===== src/rtl/gcd_arb_pkg.sv =====
// rtl/gcd_arb_pkg.sv - shared types and defaults for the GCD round-robin arbiter
//
// Holds the arbiter state encoding and the default requester count, operand
// width and WAIT timeout used by gcd_arbiter.

package gcd_arb_pkg;

    localparam int GCD_ARB_N_REQ   = 4;
    localparam int GCD_ARB_W       = 4;
    localparam int GCD_ARB_TIMEOUT = 64;

    typedef enum logic [1:0] {
        ST_IDLE  = 2'd0,
        ST_ISSUE = 2'd1,
        ST_WAIT  = 2'd2,
        ST_RESP  = 2'd3
    } arb_state_e;

endpackage


===== src/rtl/gcd_arbiter_rr_picker.sv =====
// rtl/gcd_arbiter_rr_picker.sv - combinational round-robin priority encoder
//
// Module rr_picker: grants the first set request bit searching upward from
// last+1 (mod N_REQ), wrapping around to last itself as lowest priority.
//
// Ports:
//   req         in   N_REQ  request levels
//   last        in   IDW    id granted most recently
//   grant_id    out  IDW    winning id (0 when nothing requested)
//   grant_valid out  1      any request present

module rr_picker #(
    parameter int N_REQ = 4,
    parameter int IDW   = (N_REQ > 1) ? $clog2(N_REQ) : 1
) (
    input  logic [N_REQ-1:0] req,
    input  logic [IDW-1:0]   last,
    output logic [IDW-1:0]   grant_id,
    output logic             grant_valid
);

    function automatic logic [IDW-1:0] offset_id(input logic [IDW-1:0] base, input int k);
        return IDW'((int'(base) + k) % N_REQ);
    endfunction

    logic [IDW-1:0] idx;

    // Walk from the farthest candidate to the nearest so the nearest set bit
    // after last is the final assignment and therefore wins.
    always_comb begin
        grant_id    = '0;
        grant_valid = 1'b0;
        idx         = '0;
        for (int k = N_REQ; k >= 1; k--) begin
            idx = offset_id(last, k);
            if (req[idx]) begin
                grant_id    = idx;
                grant_valid = 1'b1;
            end
        end
    end

endmodule


===== src/rtl/gcd_arbiter.sv =====
// rtl/gcd_arbiter.sv - round-robin arbiter sharing one GCD datapath
//
// Serves N_REQ requesters one operand pair at a time: grant, issue a start
// pulse to the external GCD unit, wait for its done edge, then return the
// result with a one-cycle one-hot ack. Pairs with a zero operand bypass the
// datapath (result = x|y). Optional macro GCD_ARB_TIMEOUT_EN adds a WAIT
// watchdog of TIMEOUT cycles that answers with rsp_err=1, rsp_gcd=0.
//
// Ports:
//   clk, reset           clock, asynchronous active-low reset
//   req/x_in/y_in        per-requester request and packed operands
//   ack/rsp_gcd/rsp_err  response pulse, result, timeout flag
//   busy                 arbiter not idle
//   gcd_start/gcd_x/gcd_y  drive to the GCD unit
//   gcd_res/gcd_done     result and completion from the GCD unit

module gcd_arbiter
    import gcd_arb_pkg::*;
#(
    parameter int N_REQ   = GCD_ARB_N_REQ,
    parameter int W       = GCD_ARB_W,
    parameter int TIMEOUT = GCD_ARB_TIMEOUT
) (
    input  logic               clk,
    input  logic               reset,
    input  logic [N_REQ-1:0]   req,
    input  logic [N_REQ*W-1:0] x_in,
    input  logic [N_REQ*W-1:0] y_in,
    output logic [N_REQ-1:0]   ack,
    output logic [W-1:0]       rsp_gcd,
    output logic               rsp_err,
    output logic               busy,
    output logic               gcd_start,
    output logic [W-1:0]       gcd_x,
    output logic [W-1:0]       gcd_y,
    input  logic [W-1:0]       gcd_res,
    input  logic               gcd_done
);

    localparam int IDW = (N_REQ > 1) ? $clog2(N_REQ) : 1;

    arb_state_e     state_q, state_d;
    logic [IDW-1:0] id_q, id_d;
    logic [IDW-1:0] last_q, last_d;
    logic [W-1:0]   x_q, x_d;
    logic [W-1:0]   y_q, y_d;
    logic [W-1:0]   res_q, res_d;
    logic           done_q;
    logic           done_edge;
    logic           timeout_hit;

    logic [IDW-1:0] grant_id;
    logic           grant_valid;
    logic [W-1:0]   sel_x, sel_y;

    rr_picker #(
        .N_REQ (N_REQ),
        .IDW   (IDW)
    ) u_picker (
        .req         (req),
        .last        (last_q),
        .grant_id    (grant_id),
        .grant_valid (grant_valid)
    );

    always_comb begin
        sel_x = '0;
        sel_y = '0;
        for (int i = 0; i < N_REQ; i++) begin
            if (grant_id == IDW'(i)) begin
                sel_x = x_in[i*W +: W];
                sel_y = y_in[i*W +: W];
            end
        end
    end

    // Rising-edge detect lets both pulse-style and level-style done work and
    // keeps a done level left over from the previous operation from being
    // captured as this operation's result.
    assign done_edge = gcd_done & ~done_q;

`ifdef GCD_ARB_TIMEOUT_EN
    localparam int CW = $clog2(TIMEOUT + 1);
    localparam logic [CW-1:0] CNT_LAST = CW'(TIMEOUT - 1);

    logic [CW-1:0] cnt_q, cnt_d;
    logic          err_q, err_d;

    // Counter is held at zero outside WAIT, so it is clear on WAIT entry.
    assign timeout_hit = (cnt_q == CNT_LAST);

    always_comb begin
        cnt_d = (state_q == ST_WAIT) ? cnt_q + 1'b1 : '0;
        err_d = err_q;
        if (state_q == ST_IDLE) begin
            err_d = 1'b0;
        end else if (state_q == ST_WAIT && !done_edge && timeout_hit) begin
            err_d = 1'b1;
        end
    end

    always_ff @(posedge clk or negedge reset) begin
        if (!reset) begin
            cnt_q <= '0;
            err_q <= 1'b0;
        end else begin
            cnt_q <= cnt_d;
            err_q <= err_d;
        end
    end

    assign rsp_err = (state_q == ST_RESP) & err_q;
`else
    localparam int unused_timeout = TIMEOUT;

    assign timeout_hit = 1'b0;
    assign rsp_err     = 1'b0;
`endif

    always_comb begin
        state_d = state_q;
        id_d    = id_q;
        last_d  = last_q;
        x_d     = x_q;
        y_d     = y_q;
        res_d   = res_q;
        case (state_q)
            ST_IDLE: begin
                if (grant_valid) begin
                    id_d  = grant_id;
                    x_d   = sel_x;
                    y_d   = sel_y;
                    // gcd(0,y)=y and gcd(0,0)=0 both fall out of x|y.
                    res_d = sel_x | sel_y;
                    if (sel_x == '0 || sel_y == '0) begin
                        state_d = ST_RESP;
                    end else begin
                        state_d = ST_ISSUE;
                    end
                end
            end
            ST_ISSUE: begin
                state_d = ST_WAIT;
            end
            ST_WAIT: begin
                if (done_edge) begin
                    res_d   = gcd_res;
                    state_d = ST_RESP;
                end else if (timeout_hit) begin
                    res_d   = '0;
                    state_d = ST_RESP;
                end
            end
            ST_RESP: begin
                last_d  = id_q;
                state_d = ST_IDLE;
            end
            default: begin
                state_d = ST_IDLE;
            end
        endcase
    end

    always_ff @(posedge clk or negedge reset) begin
        if (!reset) begin
            state_q <= ST_IDLE;
            id_q    <= '0;
            last_q  <= IDW'(N_REQ - 1);
            x_q     <= '0;
            y_q     <= '0;
            res_q   <= '0;
            done_q  <= 1'b0;
        end else begin
            state_q <= state_d;
            id_q    <= id_d;
            last_q  <= last_d;
            x_q     <= x_d;
            y_q     <= y_d;
            res_q   <= res_d;
            done_q  <= gcd_done;
        end
    end

    // Outputs decode straight from state so an asynchronous reset clears
    // them immediately.
    always_comb begin
        ack = '0;
        for (int i = 0; i < N_REQ; i++) begin
            ack[i] = (state_q == ST_RESP) && (id_q == IDW'(i));
        end
    end

    assign busy      = (state_q != ST_IDLE);
    assign gcd_start = (state_q == ST_ISSUE);
    assign gcd_x     = (state_q == ST_ISSUE || state_q == ST_WAIT) ? x_q : '0;
    assign gcd_y     = (state_q == ST_ISSUE || state_q == ST_WAIT) ? y_q : '0;
    assign rsp_gcd   = (state_q == ST_RESP) ? res_q : '0;

endmodule


===== config.mk =====
export PLATFORM = ihp-sg13g2
export DESIGN_NAME = gcd_arbiter
export DESIGN_NICKNAME = d
export VERILOG_FILES = /design/src/rtl/gcd_arb_pkg.sv /design/src/rtl/gcd_arbiter_rr_picker.sv /design/src/rtl/gcd_arbiter.sv
export SDC_FILE = /design/constraint.sdc
export NUM_CORES = 1
export LEC_CHECK = 0
export BUFFER_PORTS_ARGS = -buffer_cell sg13g2_buf_1
export CORE_ASPECT_RATIO = 0.6
export CORE_MARGIN = 22
export CORE_UTILIZATION = 30
export CTS_CLUSTER_SIZE = 8
export DETAILED_ROUTE_END_ITERATION = 8
export PLACE_DENSITY_LB_ADDON = 0.15
export SETUP_SLACK_MARGIN = 0.4
export SYNTH_ARGS = -nofsm -noshare
export SYNTH_HDL_FRONTEND = slang
export SYNTH_SLANG_ARGS = --single-unit

===== constraint.sdc =====
create_clock -name clk -period 1.5 [get_ports clk]
set_clock_uncertainty 0.05 [all_clocks]
set_input_delay 0.15 -clock clk [delete_from_list [all_inputs] [get_ports clk]]
set_output_delay 0.15 -clock clk [all_outputs]
set_load 0.01 [all_outputs]

* Word-level counts from Yosys, hierarchy flattened
Index checks and enable logic that the tools add are counted.
Widths: inputs -> output; s select.
** Storage, ports and cells
- Input port bits :: 43
- Logic and storage cells :: 79
- Register bits after elaboration :: 19
** Operators by class
- Mux-type cells :: 34
- Add/subtract/negate cells :: 4
- Reductions and logical operators :: 16
- Bitwise gates (word level) :: 3
- $lt $le $gt $ge :: 4
- Eq/ne operators :: 11
** Operators by type and width (count)
- $mux 4 :: 13
- $mux 2 :: 7
- $eq 2x2->1 const B :: 6
- $lt 2x3->1 const B :: 4
- $bmux 1 s2 :: 4
- $logic_not 4->1 :: 2
- $mux 1 :: 8
- $pmux 2 s4 :: 1
- $pmux 4 s2 :: 1
- $eq 2x1->1 const B :: 3
- $logic_not 2->1 :: 3
- $add 2x1->2 const B :: 2
- $add 2x2->2 const B :: 2
- $logic_and 1x1->1 :: 4
- $ne 2x2->1 const B :: 2
- $or 4x4->4 :: 1
- $reduce_and 2->1 :: 2
- $reduce_bool 2->1 :: 2
- $reduce_and 3->1 :: 1
- $logic_or 1x1->1 :: 2
- $and 1x1->1 :: 1
- $not 1->1 :: 1

* Depth between registers and ports, before layout
Gate-level depths: netlist of run 1.
- Depth in word-level cells :: 17
- Mapped depth :: 8

* Cells and area by module
A second synthesis of run 1 with hierarchy kept.
** Second synthesis, totals
- Cell total of the unflattened synthesis :: 115
- Area, all modules :: 2220.8 um2
** Modules (own cells, without submodules)
- gcd_arbiter :: instances 1, area an instance 2079.3 um2, cells each 100
- rr_picker :: instances 1, area an instance 141.5 um2, cells each 15

* Least setup slack after synthesis of run 1
Ideal clock, no wire load.
- Path type :: register to register
- Start :: register last_q[1]
- End :: register state_q[1]
- Path buffers :: 1
- Setup time :: 138 ps
- Slack :: 184 ps
- Data arrival time :: 1128 ps
- Stages on the path, launching flop included :: 9
- Data required time :: 1312 ps
- Cells stage by stage :: dfrbpq_1 > nand3b_1 > nand3_1 > nand2_2 > buf_8 > mux4_1 > nor4_1 > nor2_1 > a221oi_1
** Between the ends
- Longest elaborated chain between the ends :: 17
- Elaborated cells on any way between the ends :: 40
- Classes of those cells :: add/sub (4); eq/ne (4); mux (27); reduce/logical (5)
** Ends and longest elaborated chain
- from (decl) :: line gcd_arbiter.sv:44 : logic [IDW-1:0] last_q, last_d;
- from (signal assigned) :: line gcd_arbiter.sv:168 : last_q <= IDW'(N_REQ - 1);
- from (signal assigned) :: line gcd_arbiter.sv:176 : last_q <= last_d;
- $add 2x1->2 :: line gcd_arbiter_rr_picker.sv:23 : return IDW'((int'(base) + k) % N_REQ);
- $bmux 1 s2 :: line gcd_arbiter_rr_picker.sv:36 : if (req[idx]) begin
- $mux 1 (not written as such) :: line gcd_arbiter_rr_picker.sv:36
- $mux 2 (4 in a row) :: line gcd_arbiter_rr_picker.sv:36
- $logic_not 2->1 :: line gcd_arbiter.sv:70 : if (grant_id == IDW'(i)) begin
- $mux 4 (4 in a row) :: line gcd_arbiter.sv:70
- $logic_not 4->1 :: line gcd_arbiter.sv:135 : if (sel_x == '0 || sel_y == '0) begin
- $logic_or 1x1->1 :: line gcd_arbiter.sv:135
- $mux 2 :: line gcd_arbiter.sv:135
- $mux 2 :: line gcd_arbiter.sv:129 : if (grant_valid) begin
- $pmux 2 s4 :: line gcd_arbiter.sv:127 : case (state_q)
- to (signal assigned) :: line gcd_arbiter.sv:174 : state_q <= state_d;
- to (decl) :: line gcd_arbiter.sv:42 : arb_state_e state_q, state_d;
Parallel ways exist; a longest one is shown, timed or not. The select of a mux whose other input is x is not followed.
A chain may end at the register's enable or synchronous reset.

* Worst setup path after layout of run 1
- Start :: register last_q[1]
- End :: register id_q[0]
** Between the ends
- Longest elaborated chain between the ends :: 8
- Elaborated cells on any way between the ends :: 21
- Classes of those cells :: add/sub (4); mux (16); reduce/logical (1)
** Ends and longest elaborated chain
- $add 2x1->2 :: line gcd_arbiter_rr_picker.sv:23
- $bmux 1 s2 :: line gcd_arbiter_rr_picker.sv:36
- $mux 1 (not written as such) :: line gcd_arbiter_rr_picker.sv:36
- $mux 1 (4 in a row) :: line gcd_arbiter_rr_picker.sv:36
- $reduce_and 2->1 (no line)
- to (signal assigned) :: line gcd_arbiter.sv:175 : id_q <= id_d;
- to (decl) :: line gcd_arbiter.sv:43 : logic [IDW-1:0] id_q, id_d;
Parallel ways exist; a longest one is shown, timed or not. The select of a mux whose other input is x is not followed.

==> impl_metrics.json, run 1 <==
{
  "grt_pass1_wl_um": 9010,
  "outcome": "complete, no violations",
  "globalRoute.busiestLayer": "Metal2",
  "fin_crit_sh_pct": 95.3,
  "startpoint_type": "flip-flop",
  "synth_fp_nets": 156,
  "hold_class": "input port to async pin",
  "drive_above_1_share_pct": 14.6,
  "ys_warn_count": 1,
  "synth_top_flop_cell": "dfrbpq_1",
  "first_pass_iters": 4,
  "metal4_usage_pct": 0,
  "rsz0062_at_grt": "true",
  "ys_seq_area_share_pct": 43.7,
  "finalMaxSlewViolations": 0,
  "synthDistinctLibCells": 26,
  "dieArea_um2": 16700,
  "max_cap_viol_count": 0,
  "taps": 0,
  "wl_per_cell_um": 28.7,
  "drtAntennaViolNets": 0,
  "io_buffers": 60,
  "crit_arrival_ns": 1.45,
  "max_slew_margin_pct": 89.7,
  "syn_inst": 113,
  "dp_hpwl_um": 4930,
  "register_area_um2": 936,
  "cts_sinks": 19,
  "ys_seq_elements": 19,
  "antenna_found_initial": 0,
  "power_w": 0.00268,
  "setup_viol": 0,
  "io_pins": 62,
  "end_kind": "flip-flop",
  "cts_buffers": 5,
  "peakVddDrop_mv": 7.07,
  "n_fill_cell": 451,
  "routed_via_density": 5.49,
  "rrSetupSlack_ns": 0.07,
  "num_vias": 1126,
  "place.gp.congestion": 0.633,
  "core_area_um2": 6970,
  "final_hold_viol_count": 0,
  "final_common_cell": "buf_1",
  "htree_num_levels": 2,
  "multi_input_area_um2": 1170,
  "syn_area_per_cell_um2": 18.9,
  "max_freq_ghz": 0.700,
  "dpl_cell_area_um2": 2610,
  "p_leak_nw": 264,
  "grt_max_degree": 9,
  "r2r-end": "id_q[0]",
  "grt_pass1_vias": 1313,
  "min_period_ns": 1.43,
  "critPathMaxFanout": 7,
  "crit_start": "last_q[1]",
  "die_w_um": 153,
  "start_util_pct": 30.6,
  "fin_area_um2": 2960,
  "drt_iter0_markers": 44,
  "worstPathRequired_ns": 1.52,
  "tightestPinTransition_ns": 0.258,
  "die_h_um": 109,
  "r2r-start": "last_q[1]",
  "synth_area_um2": 2130,
  "antenna_cells": 0,
  "use_metal2_pct": 10.3,
  "clk_pin_slew_ns": 0.04,
  "cts_tree": "done",
  "layout.nets": 248,
  "grt_util_metal3_pct": 9.61,
  "cts_max_path_buffers": 2,
  "p_per_area_nw_per_um2": 907,
  "worstSetupPathType": "flip-flop to flip-flop",
  "grt_overflow": 0,
  "grt_util_all_layers_pct": 4.97,
  "drc_errors": 0,
  "cts_root_buffer": "buf_4",
  "drv_fanout": 0,
  "clkLatencyLatePin_ns": 0.19,
  "std_cell_rows": 17,
  "totalWireLength_um": 5880,
  "final_cell_mix": "buf_1 (80), dfrbpq_1 (16), and2_1 (12)",
  "ff2ff_path_depth": 12,
  "syn_to_final_growth_pct": 38.8
}
-- timing repair --
item | 4_1_cts | 5_1_grt
setup buffers | 15 | 6
hold buffers | 1 | 0
gates resized for setup | 6 | 10
pin swaps | 1 | 3
hold endpoints to repair | 1 | 0
endpoints found under the setup margin | 23 | 25
-- flip-flops by register name, indices dropped and copies added (netlist names) --
signal   count
res_q        4
id_q         2
done_q       1
y_q          4
x_q          4
state_q      2
last_q       2
-- power by group --
| part | switching, W | internal (W) |
|---|---|---|
| logic | 0.000551 | 0.000722 |
| registers | 0.000122 | 0.00104 |
| clock network | 0.000119 | 0.000132 |
-- critical path, stage by stage (launching register included) --
cell      delay (ns)
dfrbpq_2        0.23
mux2_1          0.18
a22oi_1         0.08
o21ai_1         0.10
buf_1           0.09
buf_1           0.07
buf_1           0.07
buf_2           0.07
buf_1           0.06
buf_1           0.06
buf_1           0.06
buf_1           0.06
mux2_2          0.13
-- how the worst max path moves through the flow --
stage	end	cells past startpoint
4_1_cts	res_q[3]	8
5_1_grt	id_q[0]	12
3_3_place_gp	res_q[1]	9
2_1_floorplan	state_q[1]	8
6_report	id_q[0]	12
3_5_place_dp	res_q[3]	9
-- through the flow --
step                      cells  utilization [%]  setup TNS (ns)  worst slack (ns)  hold slack, ns
after floorplan             113                -               0             0.238           0.132
after global placement      176             37.5               0            0.0731           0.196
after detailed placement    176             37.5               0            0.0325           0.198
after CTS                   199             40.8               0            0.0971           0.167
after global routing        205             42.4         -0.0319           -0.0182           0.188
final                       205             42.4               0            0.0709           0.178
-- cell families after synthesis --
kind of cell | after synthesis | synth area share (%)
AOI/OAI and AO/OA | 13 | 6.56
buffers and inverters | 9 | 3.83
DFF | 19 | 43.7
muxes | 18 | 23.0
other | 1 | 0.341
and+or+nand+nor | 53 | 22.6
-- cells in the mapped netlist (3+ instances only) --
library cell	n	area share, %
nand2_1	3	1.0
dfrbpq_1	19	44
nor2_1	9	3.1
and2_1	13	5.5
o21ai_1	3	1.3
nand2b_1	4	1.7
nor3_1	10	4.3
a21oi_1	4	1.7
mux4_1	8	14
nor2b_1	5	2.1
mux2_1	8	6.8
a21o_1	4	2.4
buf_1	3	1.0
inv_1	4	1.0
-- layer usage --
layer   up-vias  wire (um)
Metal1      612          -
Metal2      502       2580
Metal3       12       3250
Metal4        0         45
Metal5        -          0
-- cell type report --
type	instances	share of cell area (%)
Clock inverter	1	0.184
Inverter	4	0.737
Sequential cell	19	31.7
Tie cell	1	0.246
Multi-Input combinational cell	84	39.6
Timing Repair Buffer	90	24.9
Clock buffer	6	2.70
Note: power is estimated with default switching activity, not from simulation.
==> inputs of run 2 (changes only) <==
--- a/config.mk
+++ b/config.mk
@@ -12,6 +12,7 @@
 export CTS_CLUSTER_SIZE = 8
 export DETAILED_ROUTE_END_ITERATION = 8
 export PLACE_DENSITY_LB_ADDON = 0.15
+export RECOVER_POWER = 50
 export SETUP_SLACK_MARGIN = 0.4
 export SYNTH_ARGS = -nofsm -noshare
 export SYNTH_HDL_FRONTEND = slang
==> impl_metrics.json, run 2 (synthesis gave the netlist of run 1 again) <==
{
  "cts_root_buffer": "buf_4",
  "io_buffers": 60,
  "die_h_um": 109,
  "grt_pass1_vias": 1313,
  "routed_via_density": 5.49,
  "cts_tree": "done",
  "drc_errors": 0,
  "cts_buffers": 5,
  "place.gp.congestion": 0.633,
  "htree_num_levels": 2,
  "finalMaxSlewViolations": 0,
  "cts_sinks": 19,
  "cts_max_path_buffers": 2,
  "num_vias": 1125,
  "end_kind": "flip-flop",
  "layout.nets": 248,
  "max_cap_viol_count": 0,
  "holdWs_ns": 0.178,
  "io_pins": 62,
  "start_util_pct": 30.6,
  "peakVddDrop_mv": 6.97,
  "antenna_cells": 0,
  "final_hold_viol_count": 0,
  "max_slew_margin_pct": 89.7,
  "dieArea_um2": 16700,
  "rsz0062_at_grt": "true",
  "antenna_found_initial": 0,
  "max_freq_ghz": 0.699,
  "final_cell_mix": "buf_1 (80), dfrbpq_1 (16), and2_1 (13)",
  "std_cell_rows": 17,
  "grt_overflow": 0,
  "p_leak_nw": 263,
  "clk_pin_slew_ns": 0.04,
  "p_per_area_nw_per_um2": 907,
  "reg.largest.list": "res_q: 4 flops, x_q: 4 flops, y_q: 4 flops",
  "taps": 0,
  "drive_above_1_share_pct": 13.7,
  "tightestPinTransition_ns": 0.258,
  "dp_hpwl_um": 4930,
  "ff2ff_path_depth": 12,
  "die_w_um": 153,
  "setup_viol": 0,
  "totalWireLength_um": 5880,
  "min_period_ns": 1.43,
  "outcome": "complete, no violations",
  "startpoint_type": "flip-flop",
  "critPathMaxFanout": 7,
  "clkLatencyLatePin_ns": 0.19,
  "drv_fanout": 0,
  "core_area_um2": 6970,
  "drtAntennaViolNets": 0,
  "final_util_pct": 42.3,
  "syn_to_final_growth_pct": 38.5,
  "first_pass_iters": 4,
  "dpl_cell_area_um2": 2610,
  "worstSetupPathType": "flip-flop to flip-flop",
  "tns_ns": 0,
  "wl_per_cell_um": 28.7,
  "worstPathRequired_ns": 1.52,
  "final_common_cell": "buf_1",
  "grt_pass1_wl_um": 9010,
  "grt_max_degree": 9,
  "drt_iter0_markers": 44,
  "hold_class": "input port to async pin",
  "fin_area_um2": 2950,
  "crit_arrival_ns": 1.45,
  "fin_crit_sh_pct": 95.3,
  "grt_util_all_layers_pct": 4.97
}
## run 2: final cells by class
cell class                 instances  area [um^2]
clock buffer                       6         79.8
clock inverter                     1         5.44
fill                             452         4020
inverter                           4         21.8
multi-input combinational         84         1160
sequential                        19          936
tie                                1         7.26
timing repair buffer              90          735
## run 2: path summary, 6_finish.rpt
check | to | start | slack [ns]
min in group clk | res_q[0] | gcd_res[0] | 0.19
setup reg to reg | id_q[0] | last_q[1] | 0.07
max in group asynchronous | x_q[0] | reset | 0.92
setup / recovery | id_q[0] | last_q[1] | 0.07
hold reg to reg | res_q[0] | res_q[0] | 0.26
hold / removal | last_q[0] | reset | 0.18
## run 2: per-stage QoR
stage          setup slack [ns]  cells  total power (W)
2_1_floorplan             0.238    113          0.00191
3_3_place_gp             0.0731    176          0.00225
3_5_place_dp             0.0325    176          0.00226
4_1_cts                  0.0971    199          0.00262
5_1_grt                 -0.0182    205          0.00285
6_report                 0.0698    205          0.00267
## run 2: power breakdown
group / internal [W] / total [W] / switching [W]
logic: 0.000716 / 0.00127 / 0.000551
registers: 0.00104 / 0.00116 / 0.000120
clock network: 0.000132 / 0.000252 / 0.000120
## run 2: per-layer routing
layer / wire (um) / up-vias / global-route usage [%]
Metal4: 45 / 0 / 0
Metal1: - / 611 / -
Metal5: 0 / - / 0
Metal3: 3260 / 12 / 9.61
Metal2: 2580 / 502 / 10.3
## run 2: repair_timing
action | 4_1_cts | 5_1_grt
pin swaps | 1 | 3
endpoints found under the hold margin | 1 | 0
gates cloned | 0 | 0
hold buffers | 1 | 0
resized for setup | 6 | 10
setup endpoints to repair | 23 | 25
setup buffers | 15 | 6
## run 2: critical path, stage by stage (launching register included)
cell      delay [ns]
dfrbpq_2        0.23
mux2_1          0.18
a22oi_1         0.08
o21ai_1         0.10
buf_1           0.09
buf_1           0.07
buf_1           0.07
buf_2           0.07
buf_1           0.06
buf_1           0.06
buf_1           0.06
buf_1           0.06
mux2_2          0.13
==> inputs of run 3 (changes only) <==
--- a/config.mk
+++ b/config.mk
@@ -5,6 +5,7 @@
 export SDC_FILE = /design/constraint.sdc
 export NUM_CORES = 1
 export LEC_CHECK = 0
+export ABC_AREA = 1
 export BUFFER_PORTS_ARGS = -buffer_cell sg13g2_buf_1
 export CORE_ASPECT_RATIO = 0.6
 export CORE_MARGIN = 22
==> impl_metrics.json, run 3 <==
{
  "grt_pass1_wl_um": 11800,
  "final_common_cell": "buf_1",
  "cts_max_path_buffers": 2,
  "tightestPinTransition_ns": 0.192,
  "min_period_ns": 1.56,
  "max_slew_margin_pct": 92.3,
  "num_vias": 1723,
  "fin_area_um2": 3810,
  "syn_to_final_growth_pct": 43.1,
  "outcome": "finished with violations",
  "dpl_cell_area_um2": 3330,
  "cts_sinks": 19,
  "grt_pass1_vias": 1915,
  "final_cell_mix": "buf_1 (105), nand2_2 (38), nand2_1 (31)",
  "place.gp.congestion": 0.594,
  "grt_overflow": 0,
  "rsz0062_at_grt": "true",
  "wirelength_metal2_um": 3090,
  "io_pins": 62,
  "hold_class": "input port to flip-flop",
  "drc_errors": 0,
  "dr_wl_metal3_um": 4220,
  "cp-endpoint": "state_q[1]",
  "synth_most_common_cell": "nand2_1",
  "io_buffers": 60,
  "ys_warn_count": 1,
  "wl_metal4_um": 37,
  "drive_above_1_share_pct": 27.6,
  "worstSetupPathType": "flip-flop to flip-flop",
  "ff2ff_path_depth": 19,
  "core_area_um2": 8720,
  "cp_slowest_stage_delay_ns": 0.22,
  "routed_via_density": 5.01,
  "max_cap_viol_count": 0,
  "totalWireLength_um": 7350,
  "use_metal2_pct": 10.3,
  "worstPathRequired_ns": 1.53,
  "grt_max_degree": 9,
  "finalMaxSlewViolations": 0,
  "layout_setup_ws_ns": -0.0610,
  "start_util_pct": 30.6,
  "cts_root_buffer": "buf_4",
  "yosys.area.top_type": "dfrbpq_1",
  "setup_viol": 9,
  "layout.nets": 386,
  "startpoint_type": "flip-flop",
  "dp_hpwl_um": 6040,
  "wl_per_cell_um": 21.4,
  "synth_fp_nets": 262,
  "synth.area.top_cells": "dfrbpq_1 (35%), nand2_1 (15%), nor2_1 (5.7%)",
  "ys_seq_elements": 19,
  "drt_iter0_markers": 40,
  "grt_util_all_layers_pct": 5.33,
  "antenna_cells": 0,
  "synth_top_flop_cell": "dfrbpq_1",
  "htree_num_levels": 2,
  "clk_pin_slew_ns": 0.05,
  "r2r-end": "state_q[1]",
  "ys_seq_area_share_pct": 34.9,
  "drtAntennaViolNets": 0,
  "crit_start": "last_q[0]",
  "dieArea_um2": 19400,
  "taps": 0,
  "synth_top_area_share_pct": 34.9,
  "violations": "setup timing",
  "end_kind": "flip-flop",
  "die_w_um": 166,
  "cts_buffers": 5,
  "cts_tree": "done",
  "path_cells": "buf_8, inv_8, nand2_2, nand2_2, nand2_1, nand2_2, nand2_2, nand3_1, nand2_2, nor2_2, buf_8, nand2_2, nand2_2, nor2_2, buf_1, nand2_2, nor2_2, nor2b_2, a21oi_2",
  "r2r-start": "last_q[0]",
  "fin_crit_sh_pct": 104,
  "yosys-top-cells-count": "nand2_1 (56), nor2_1 (21), inv_1 (20)",
  "antenna_found_initial": 0,
  "max_freq_ghz": 0.641,
  "die_h_um": 117,
  "holdPathStages": 3,
  "n_fill_cell": 595,
  "final_hold_viol_count": 0,
  "syn_inst": 219,
  "synth_area_um2": 2670,
  "synthDistinctLibCells": 25,
  "first_pass_iters": 4,
  "globalRoute.busiestLayer": "Metal3",
  "syn_area_per_cell_um2": 12.2,
  "metal4_usage_pct": 0,
  "std_cell_rows": 19,
  "cp_slowest_cell": "dfrbpq_2",
  "grt_util_metal3_pct": 10.9,
  "drv_fanout": 0,
  "clkLatencyLatePin_ns": 0.19,
  "rrSetupSlack_ns": -0.06,
  "crit_arrival_ns": 1.59,
  "holdWs_ns": 0.126,
  "reg.largest.list": "res_q: 4 flops, x_q: 4 flops, y_q: 4 flops",
  "path_common_cell": "nand2_2",
  "critPathMaxFanout": 6
}
run 3: cell types whose count changed in the layout (fill, tap and decap cells not counted), moves of 6 or more:
| cell | change |
|---|---|
| nor2_2 | +19 |
| inv_1 | +14 |
| nand3_1 | +9 |
| nand2_1 | +28 |
| and2_1 | -13 |
| mux2_1 | -8 |
| mux4_1 | -8 |
| o21ai_1 | +11 |
| buf_1 | +25 |
| nor2b_1 | +6 |
| buf_2 | +8 |
| nor2_1 | +7 |
| nand2_2 | +37 |
run 3: routing by layer:
layer   vias up  share of wire, %
Metal5        -                 0
Metal4        0              0.50
Metal3       11                57
Metal2      760                42
Metal1      952                 -
run 3: cell families (layout without fill, tap and decap cells):
| kind of cell | after synthesis | after routing | share of synthesized area (%) |
|---|---|---|---|
| xor+xnor | 2 | 2 | 1.09 |
| flops | 19 | 19 | 34.9 |
| buf+inv | 26 | 151 | 7.69 |
| simple gates | 141 | 141 | 45.1 |
| compound gates | 30 | 30 | 11.0 |
| other cells | 1 | 1 | 0.272 |
run 3: repair_timing:
action	4_1_cts	5_1_grt
setup endpoints to repair	27	28
endpoints found under the hold margin	0	1
pin swaps	22	16
setup buffers	17	7
resized for setup	23	27
hold buffers	0	1
run 3: worst max-delay path: cells and delay by family (launching register included):
kind | cells | cell delay [ns]
buffers and inverters | 4 | 0.31
and+or+nand+nor | 14 | 0.83
DFF | 1 | 0.22
AOI/OAI and AO/OA | 1 | 0.05
run 3: stage by stage:
step	utilization [%]	setup slack [ns]	setup TNS [ns]	std cells
finish	43.7	-0.0610	-0.276	344
global route	43.7	-0.219	-2.19	344
CTS	41.9	-0.0452	-0.270	336
detailed placement	38.2	-0.109	-0.324	311
global placement	38.2	-0.129	-0.393	311
floorplan	-	0.169	0	219
run 3: worst min path at each step:
stage                           from  endpoint  slack (ns)
after floorplan             gcd_done    done_q        0.13
after detailed placement    gcd_done    done_q        0.20
final                     gcd_res[3]  res_q[3]        0.13
after global routing      gcd_res[3]  res_q[3]        0.13
after CTS                   gcd_done    done_q       0.003
after global placement      gcd_done    done_q        0.20
run 3: final cells by class:
type | count | area, um^2 | share of cell area (%)
multi-input cells | 173 | 1660 | 43.5
repair buffers | 121 | 976 | 25.6
flip-flops and latches | 19 | 936 | 24.5
inverters | 22 | 142 | 3.71
clock buffers | 7 | 87.1 | 2.28
tie cells | 1 | 7.26 | 0.190
clock inverters | 1 | 5.44 | 0.143
Power of run 3 is left out: the tool's default activity adds up to more than one toggle a clock period on the data nets, which glitch-free logic cannot reach.
